--- src/rtl/alsu_pkg.sv ---
// Shared types and constants for the registered arithmetic/logic/shift unit.
package alsu_pkg;

  localparam int OUT_W = 6;
  localparam int LED_W = 16;
  localparam int IN_W  = 3;

  typedef enum logic [2:0] {
    OR_AND    = 3'b000,
    OP_XOR    = 3'b001,
    OP_ADD    = 3'b010,
    OP_MUL    = 3'b011,
    OP_SHIFT  = 3'b100,
    OP_ROTATE = 3'b101,
    OP_INV6   = 3'b110,
    OP_INV7   = 3'b111
  } opcode_e;

  // One captured set of controller inputs (stage-1 contents).
  typedef struct packed {
    logic [IN_W-1:0] a;
    logic [IN_W-1:0] b;
    logic            cin;
    logic            serial_in;
    logic            red_op_a;
    logic            red_op_b;
    opcode_e         opcode;
    logic            bypass_a;
    logic            bypass_b;
    logic            direction;
  } alsu_in_t;

  // Sign-extend a 3-bit operand to the result width.
  function automatic logic [OUT_W-1:0] sext_in(input logic [IN_W-1:0] v);
    return {{(OUT_W-IN_W){v[IN_W-1]}}, v};
  endfunction

endpackage

--- src/rtl/alsu_in_reg.sv ---
// Stage-1 input register bank: captures every controller input each clock.
module alsu_in_reg
  import alsu_pkg::*;
(
  input  logic     clk,
  input  logic     rst,
  input  alsu_in_t d_i,
  output alsu_in_t q_o
);

  alsu_in_t in_q;

  // Capture all inputs every clock; synchronous reset clears the bank.
  always_ff @(posedge clk) begin
    if (rst) begin
      in_q <= '0;
    end else begin
      in_q <= d_i;
    end
  end

  assign q_o = in_q;

endmodule

--- src/rtl/alsu_core.sv ---
// Registered ALU/shift unit: inputs registered in stage 1, result and
// illegal-operation LED blink registered in stage 2 (two-clock latency).
module alsu_core
  import alsu_pkg::*;
#(
  parameter string INPUT_PRIORITY = "A",
  parameter string FULL_ADDER     = "ON"
) (
  input  logic             clk,
  input  logic             rst,
  input  logic [IN_W-1:0]  A,
  input  logic [IN_W-1:0]  B,
  input  logic             cin,
  input  logic             serial_in,
  input  logic             red_op_A,
  input  logic             red_op_B,
  input  logic [2:0]       opcode,
  input  logic             bypass_A,
  input  logic             bypass_B,
  input  logic             direction,
  output logic [LED_W-1:0] leds,
  output logic [OUT_W-1:0] out
);

  localparam bit PRIO_A  = (INPUT_PRIORITY == "A");
  localparam bit USE_CIN = (FULL_ADDER == "ON");

  alsu_in_t         in_s;
  alsu_in_t         r_q;
  logic             invalid_s;
  logic [OUT_W-1:0] a_ext_s;
  logic [OUT_W-1:0] b_ext_s;
  logic [IN_W-1:0]  red_src_s;
  logic             use_red_s;
  logic [OUT_W-1:0] and_s;
  logic [OUT_W-1:0] xor_s;
  logic [OUT_W-1:0] add_s;
  logic [OUT_W-1:0] mul_s;
  logic [OUT_W-1:0] out_d;
  logic [OUT_W-1:0] out_q;
  logic [LED_W-1:0] leds_d;
  logic [LED_W-1:0] leds_q;

  assign in_s.a         = A;
  assign in_s.b         = B;
  assign in_s.cin       = cin;
  assign in_s.serial_in = serial_in;
  assign in_s.red_op_a  = red_op_A;
  assign in_s.red_op_b  = red_op_B;
  assign in_s.opcode    = opcode_e'(opcode);
  assign in_s.bypass_a  = bypass_A;
  assign in_s.bypass_b  = bypass_B;
  assign in_s.direction = direction;

  alsu_in_reg u_in_reg (
    .clk (clk),
    .rst (rst),
    .d_i (in_s),
    .q_o (r_q)
  );

  assign a_ext_s = sext_in(r_q.a);
  assign b_ext_s = sext_in(r_q.b);

  // Illegal: reserved opcodes, or a reduction flag on a non-AND/XOR opcode.
  always_comb begin
    invalid_s = 1'b0;
    case (r_q.opcode)
      OP_INV6, OP_INV7: invalid_s = 1'b1;
      OR_AND, OP_XOR:   invalid_s = 1'b0;
      default:          invalid_s = r_q.red_op_a | r_q.red_op_b;
    endcase
  end

  // Pick the reduction operand; with both flags set the priority operand wins.
  always_comb begin
    red_src_s = r_q.b;
    use_red_s = r_q.red_op_a | r_q.red_op_b;
    if (r_q.red_op_a && r_q.red_op_b) begin
      red_src_s = PRIO_A ? r_q.a : r_q.b;
    end else if (r_q.red_op_a) begin
      red_src_s = r_q.a;
    end else begin
      red_src_s = r_q.b;
    end
  end

  // Logic and arithmetic results; reductions are zero-extended, the rest signed.
  always_comb begin
    if (use_red_s) begin
      and_s = {5'b00000, &red_src_s};
      xor_s = {5'b00000, ^red_src_s};
    end else begin
      and_s = a_ext_s & b_ext_s;
      xor_s = a_ext_s ^ b_ext_s;
    end
    add_s = a_ext_s + b_ext_s + {5'b00000, (r_q.cin & USE_CIN)};
    mul_s = $signed(a_ext_s) * $signed(b_ext_s);
  end

  // Result select: bypass, then invalid, then opcode decode.
  always_comb begin
    out_d = out_q;
    if (r_q.bypass_a && r_q.bypass_b) begin
      out_d = PRIO_A ? a_ext_s : b_ext_s;
    end else if (r_q.bypass_a) begin
      out_d = a_ext_s;
    end else if (r_q.bypass_b) begin
      out_d = b_ext_s;
    end else if (invalid_s) begin
      out_d = 6'b000000;
    end else begin
      case (r_q.opcode)
        OR_AND:   out_d = and_s;
        OP_XOR:   out_d = xor_s;
        OP_ADD:   out_d = add_s;
        OP_MUL:   out_d = mul_s;
        OP_SHIFT: out_d = r_q.direction ? {out_q[4:0], r_q.serial_in}
                                        : {r_q.serial_in, out_q[5:1]};
        OP_ROTATE: out_d = r_q.direction ? {out_q[4:0], out_q[5]}
                                         : {out_q[0], out_q[5:1]};
        default:  out_d = 6'b000000;
      endcase
    end
  end

  // LEDs blink while the registered operation is illegal, dark otherwise.
  always_comb begin
    if (invalid_s) begin
      leds_d = ~leds_q;
    end else begin
      leds_d = 16'h0000;
    end
  end

  // Stage-2 output registers.
  always_ff @(posedge clk) begin
    if (rst) begin
      out_q  <= 6'b000000;
      leds_q <= 16'h0000;
    end else begin
      out_q  <= out_d;
      leds_q <= leds_d;
    end
  end

  assign out  = out_q;
  assign leds = leds_q;

endmodule

--- config.mk ---
export PLATFORM = ihp-sg13g2
export DESIGN_NAME = alsu_core
export DESIGN_NICKNAME = d
export VERILOG_FILES = /design/src/rtl/alsu_pkg.sv /design/src/rtl/alsu_in_reg.sv /design/src/rtl/alsu_core.sv
export SDC_FILE = /design/constraint.sdc
export NUM_CORES = 1
export LEC_CHECK = 0
export BUFFER_PORTS_ARGS = -buffer_cell sg13g2_buf_4
export CAP_MARGIN = 20
export CORE_MARGIN = 20
export CORE_UTILIZATION = 38
export CTS_BUF_LIST = sg13g2_buf_4
export DETAILED_ROUTE_END_ITERATION = 16
export GPL_ROUTABILITY_DRIVEN = 0
export GPL_TIMING_DRIVEN = 0
export PLACE_DENSITY = 0.6
export SLEW_MARGIN = 20
export SYNTH_ARGS = -nofsm -noshare
export SYNTH_HDL_FRONTEND = slang
export SYNTH_HIERARCHICAL = 1
export SYNTH_SLANG_ARGS = --single-unit
--- constraint.sdc ---
create_clock -name clk -period 1.33 [get_ports clk]
set_input_delay 0.133 -clock clk [delete_from_list [all_inputs] [get_ports clk]]
set_output_delay 0.133 -clock clk [all_outputs]
set_load 0.01 [all_outputs]
==> results of run 1 <==
[synthesized netlist by cell type, drive strengths merged]
master,n,area (um^2)
buf,14,163
nand2b,4,36.3
nand3,4,36.3
nand3b,1,12.7
dfrbpq,38,1860
and2,6,54.4
mux2,6,109
tiehi,2,14.5
o21ai,13,118
nand2,12,87.1
or4,1,14.5
a21o,2,25.4
inv,8,43.5
nor2b,22,240
nor4,2,21.8
xor2,7,102
a221oi,9,131
and3,2,25.4
xnor2,5,72.6
a22oi,6,65.1
nor2,23,167
a21oi,22,200
nor3,7,63.5
or2,2,18.1
[where the power goes]
part           total, W  switching (W)  internal [W]
Sequential      0.00164      0.0000280       0.00161
Combinational  0.000294       0.000139      0.000156
Clock          0.000500       0.000248      0.000252
[registers in the layout, summed over array words and instances, names as in the netlist]
signal,flops
out,6
leds,16
u_in_reg/q_o,16
[metal layers]
metal	GRT usage	routed length [um]	vias to the layer above	part of all wire
Metal4	0	188	0	0.027
Metal2	0.128	3560	735	0.52
Metal5	0	0	-	0
Metal3	0.0815	3120	27	0.45
Metal1	-	-	936	-
[worst paths after layout]
| kind | start | to | cells after the start |
|---|---|---|---|
| worst max-delay path | u_in_reg/q_o[13]$_SDFF_PP0_ | out[4]$_SDFF_PP0_ | 9 |
| worst min-delay path | rst | u_in_reg/q_o[2]$_SDFF_PP0_ | 2 |
| worst max register to register | u_in_reg/q_o[13]$_SDFF_PP0_ | out[4]$_SDFF_PP0_ | 9 |
| worst min register to register | leds[9]$_SDFF_PP0_ | leds[9]$_SDFF_PP0_ | 1 |
[critical path, cell delays in order (launching register included)]
cell and delay [ns]:
dfrbpq_1 0.18, buf_8 0.07, buf_4 0.09, o21ai_1 0.12, a21oi_1 0.09, a221oi_1 0.22
buf_2 0.15, xor2_1 0.11, a22oi_1 0.07, a21oi_1 0.08
[what timing repair did]
item / CTS / global route
pin swaps: 1 / 5
setup buffers: 1 / 0
gates cloned: 0 / 0
endpoints found under the setup margin: 4 / 6
resized for setup: 4 / 10
[layout make-up]
class | instances | area share
Inverter | 8 | 0.00907
Buffer | 14 | 0.0344
Timing Repair Buffer | 52 | 0.146
Tie cell | 38 | 0.0574
Clock buffer | 9 | 0.0272
Multi-Input combinational cell | 156 | 0.336
Clock inverter | 2 | 0.00227
Sequential cell | 38 | 0.388
[per-stage QoR]
step,setup slack [ns],util,std cells
finish,0.0148,0.519,317
floorplan,0.275,-,254
global route,-0.0279,0.519,317
detailed placement,-0.0905,0.497,305
global placement,0.0555,0.487,293
CTS,0.00740,0.514,317
[logic make-up after synthesis]
logic type | count (synthesis) | synth area share
AND/OR/NAND/NOR | 86 | 0.211
flip-flops | 38 | 0.506
multiplexers | 6 | 0.0296
XOR/XNOR | 12 | 0.0473
buffers and inverters | 22 | 0.0562
AO/OA/AOI/OAI | 52 | 0.146
other | 2 | 0.00394
==> results.yml, run 1 <==
worst_setup_path:
  cp_max_fo: 8
  crit_type: "flop to flop"
  r2r_slack_ns: 0.01
  setup.worst_path.start_class: "flop"
  setup.worst_path.end_class: "flop"
  cp_data_required_time_ns: 1.43
  arrival_ns: 1.41
route:
  dr.first_iter.drc_count: 103
  via_count: 1698
  routed_wl_um: 6870
  wl_per_cell_um: 21.7
  viasPerCell: 5.36
  final_antenna_net_count: 0
  drc: 0
  firstDrtPassIters: 4
global_route:
  antenna_found_initial: 0
  grt-ovfl-total: 0
  gr-usage-all-layers: 0.0509
  grt_start_max_net_pins: 9
  grt_pass1_vias: 1827
  grt_pass1_wl_um: 10900
final_layout:
  mostFrequentLayoutCells: "buf_4, dfrbpq_1, tiehi"
  multi_input_area_mm2: 0.00161
  seqCellArea_mm2: 0.00186
  nets: 335
  area_growth_pct: 30.4
  drive_gt1_frac: 0.237
  fill_cells: 563
  layout_commonest_cell: "buf_4"
  postLayoutCellArea_mm2: 0.00480
  n_antenna_cell: 0
sta:
  drv_fanout: 0
  hold_violations: 0
  finalSetupTns_ns: 0
  hold_ws_ns: 0.0497
  slew_violations: 0
  setup_viol: 0
  worstMarginPinSlew_ns: 0.240
  fmax_mhz: 760
  period_share: 0.989
  fin_worst_skew_ns: 0.00405
  period_needed_ns: 1.32
  relSlewSlack: 0.904
floorplan:
  die_h_um: 138
  core-area_mm2: 0.00925
  nWellTaps: 0
  num_rows: 25
  dieArea_mm2: 0.0192
  ioPinCount: 40
  initial_utilization: 0.398
  dieWidth_um: 138
placed_design:
  placed_cell_area_mm2: 0.00460
  dp_hpwl_um: 5360
  io_buffers: 39
pwr:
  power_density_mw_per_mm2: 507
  p_total_w: 0.00243
  vdd_ir_drop_max_mv: 4.35
  p_leak_nw: 301
logic_synthesis:
  yosys_warnings: 4
  syn_area_mm2: 0.00368
  yosysUniqueCellTypes: 28
  ys_seq_area_frac: 0.506
  ys_seq_elements: 38
  synth_area_per_cell_um2: 16.9
  netlist_instances: 218
status:
  outcome: "complete, no violations"
clocking:
  cts_htree_levels: 3
  clock-sinks: 38
  cts_tree: "done"
  path_clk_slew_ns: 0.04
  cts_root_buf: "buf_4"
  clk_latency_ns: 0.22
  cts.hold.buffers_added: 0
  cts_made_buffers: 9
  cts_max_path_buffers: 2
min_path:
  holdCritPathClass: "input pin to flop"
job:
  cap_violations: 0
No activity file was read; power rests on OpenSTA's default activity.
==> run 2, diff against run 1 <==
REMOVE_ABC_BUFFERS = 1   (was not set)
SLEW_MARGIN = 10   (was 20)
==> run 2 against run 1 <==
Combinational power shrank 5%. Flip-flop and latch count is the same. Clock skew grew 0.00083 ns. Fmax grew 6.0%. Largest power group unchanged. Highest routed layer unchanged.
==> results.yml, run 2 (synthesis gave the netlist of run 1 again) <==
status:
  outcome: "complete, no violations"
placed_design:
  dp_cells: 301
  dp_hpwl_um: 5320
  io_buffers: 39
worst_setup_path:
  cp_max_fo: 8
  r2r_slack_ns: 0.09
  cpMaxStageDelayCell: "dfrbpq_2"
  cp_cell_sequence: "buf_8 > buf_8 > o21ai_1 > a21oi_1 > a221oi_1 > buf_2 > xor2_1 > a22oi_1 > a21oi_1"
  crit_type: "flop to flop"
  setup.worst_path.start_class: "flop"
  worstReg2RegEnd: "out[4]$_SDFF_PP0_"
  startpoint: "u_in_reg/q_o[13]$_SDFF_PP0_"
  reg2reg_depth: 9
  arrival_ns: 1.34
  worst-path-buf-inv: 3
  cp_data_required_time_ns: 1.43
  reg2reg_from: "u_in_reg/q_o[13]$_SDFF_PP0_"
  critPathMaxStageDelay_ns: 0.20
  crit_family: "compound AO/OA/AOI/OAI gates"
  setup.worst_path.end_class: "flop"
final_layout:
  drive_gt1_frac: 0.244
  fill_cells: 558
  area_growth_pct: 28.5
  layout_commonest_cell: "buf_4"
  final_util: 0.511
  nets: 330
  instances_no_fill: 312
  mostFrequentLayoutCells: "buf_4, tiehi, dfrbpq_1"
  n_antenna_cell: 0
sta:
  worstMarginPinSlew_ns: 0.209
  drv_fanout: 0
  period_needed_ns: 1.24
  hold_ws_ns: 0.0567
  relSlewSlack: 0.917
  hold_violations: 0
  fin_worst_skew_ns: 0.00487
  fmax_mhz: 806
  setup_viol: 0
  period_share: 0.932
  slew_violations: 0
global_route:
  antenna_found_initial: 0
  gr-usage-all-layers: 0.0518
  busiest_layer: "Metal2"
  grt_pass1_wl_um: 11000
  grt_pass1_vias: 1757
  grt_util_metal4: 0
  groute.layer.metal2.usage: 0.139
  grt_start_max_net_pins: 9
  grtUsagemetal3: 0.0759
  grt-ovfl-total: 0
route:
  drc: 0
  firstDrtPassIters: 4
  final_antenna_net_count: 0
  wl_per_cell_um: 22.0
  routed_wl_um: 6860
  via_count: 1661
  viasPerCell: 5.32
  dr.first_iter.drc_count: 98
pwr:
  p_leak_nw: 306
  vdd_ir_drop_max_mv: 5.73
  p_total_w: 0.00243
  power_density_mw_per_mm2: 514
clocking:
  clk_latency_ns: 0.22
  cts_tree: "done"
  cts_root_buf: "buf_4"
  cts_max_path_buffers: 2
  clock-sinks: 38
  cts_made_buffers: 9
  path_clk_slew_ns: 0.04
  cts_htree_levels: 3
  cts.hold.buffers_added: 0
floorplan:
  num_rows: 25
  die_h_um: 138
  initial_utilization: 0.398
  ioPinCount: 40
  dieArea_mm2: 0.0192
  dieWidth_um: 138
  nWellTaps: 0
  core-area_mm2: 0.00925
min_path:
  min_from: "bypass_B"
  whs_path_depth: 2
  hold_end: "u_in_reg/q_o[1]$_SDFF_PP0_"
  holdCritPathClass: "input pin to flop"
job:
  cap_violations: 0
==> run 2: cell types whose count changed in the layout (fill, tap and decap cells not counted), sizes merged <==
cell and change:
buf -5
==> run 2: worst max-delay path by stage <==
stage | to | cells after the start | slack, ns
final | out[4]$_SDFF_PP0_ | 9 | 0.09
after global routing | out[0]$_SDFF_PP0_ | 7 | -0.001
after CTS | out[4]$_SDFF_PP0_ | 9 | 0.005
after detailed placement | out[4]$_SDFF_PP0_ | 8 | -0.14
after global placement | out[4]$_SDFF_PP0_ | 6 | -0.03
after floorplan | out[4]$_SDFF_PP0_ | 6 | 0.18
==> run 2: stage by stage <==
| stage | instance area (um^2) | TNS, ns | setup WS, ns |
|---|---|---|---|
| 2_1_floorplan | 3780 | 0 | 0.181 |
| 3_3_place_gp | 4350 | -0.0713 | -0.0341 |
| 3_5_place_dp | 4510 | -0.377 | -0.137 |
| 4_1_cts | 4670 | 0 | 0.00480 |
| 5_1_grt | 4730 | -0.00141 | -0.00141 |
| 6_report | 4730 | 0 | 0.0898 |
==> run 2: layout make-up <==
cell class | instances | area, um^2 | share of cell area
multi-input cells | 156 | 1620 | 0.342
clock buffers | 9 | 131 | 0.0276
inverters | 8 | 43.5 | 0.00920
flip-flops and latches | 38 | 1870 | 0.395
clock inverters | 2 | 10.9 | 0.00230
repair buffers | 61 | 786 | 0.166
tie cells | 38 | 276 | 0.0583
==> run 2: where the power goes <==
group,switching [W],internal (W)
clock,0.000254,0.000252
sequential,0.0000323,0.00161
combinational,0.000132,0.000148
==> run 2: repair_timing <==
item | CTS | global route
gates resized for setup | 5 | 16
setup buffers | 1 | 2
pin swaps | 1 | 4
endpoints found under the setup margin | 4 | 5
==> run 2: layer usage <==
layer,part of all wire,vias up,routed length (um)
Metal1,-,920,-
Metal5,0,-,0
Metal2,0.57,713,3890
Metal4,0.017,0,118
Metal3,0.42,28,2850
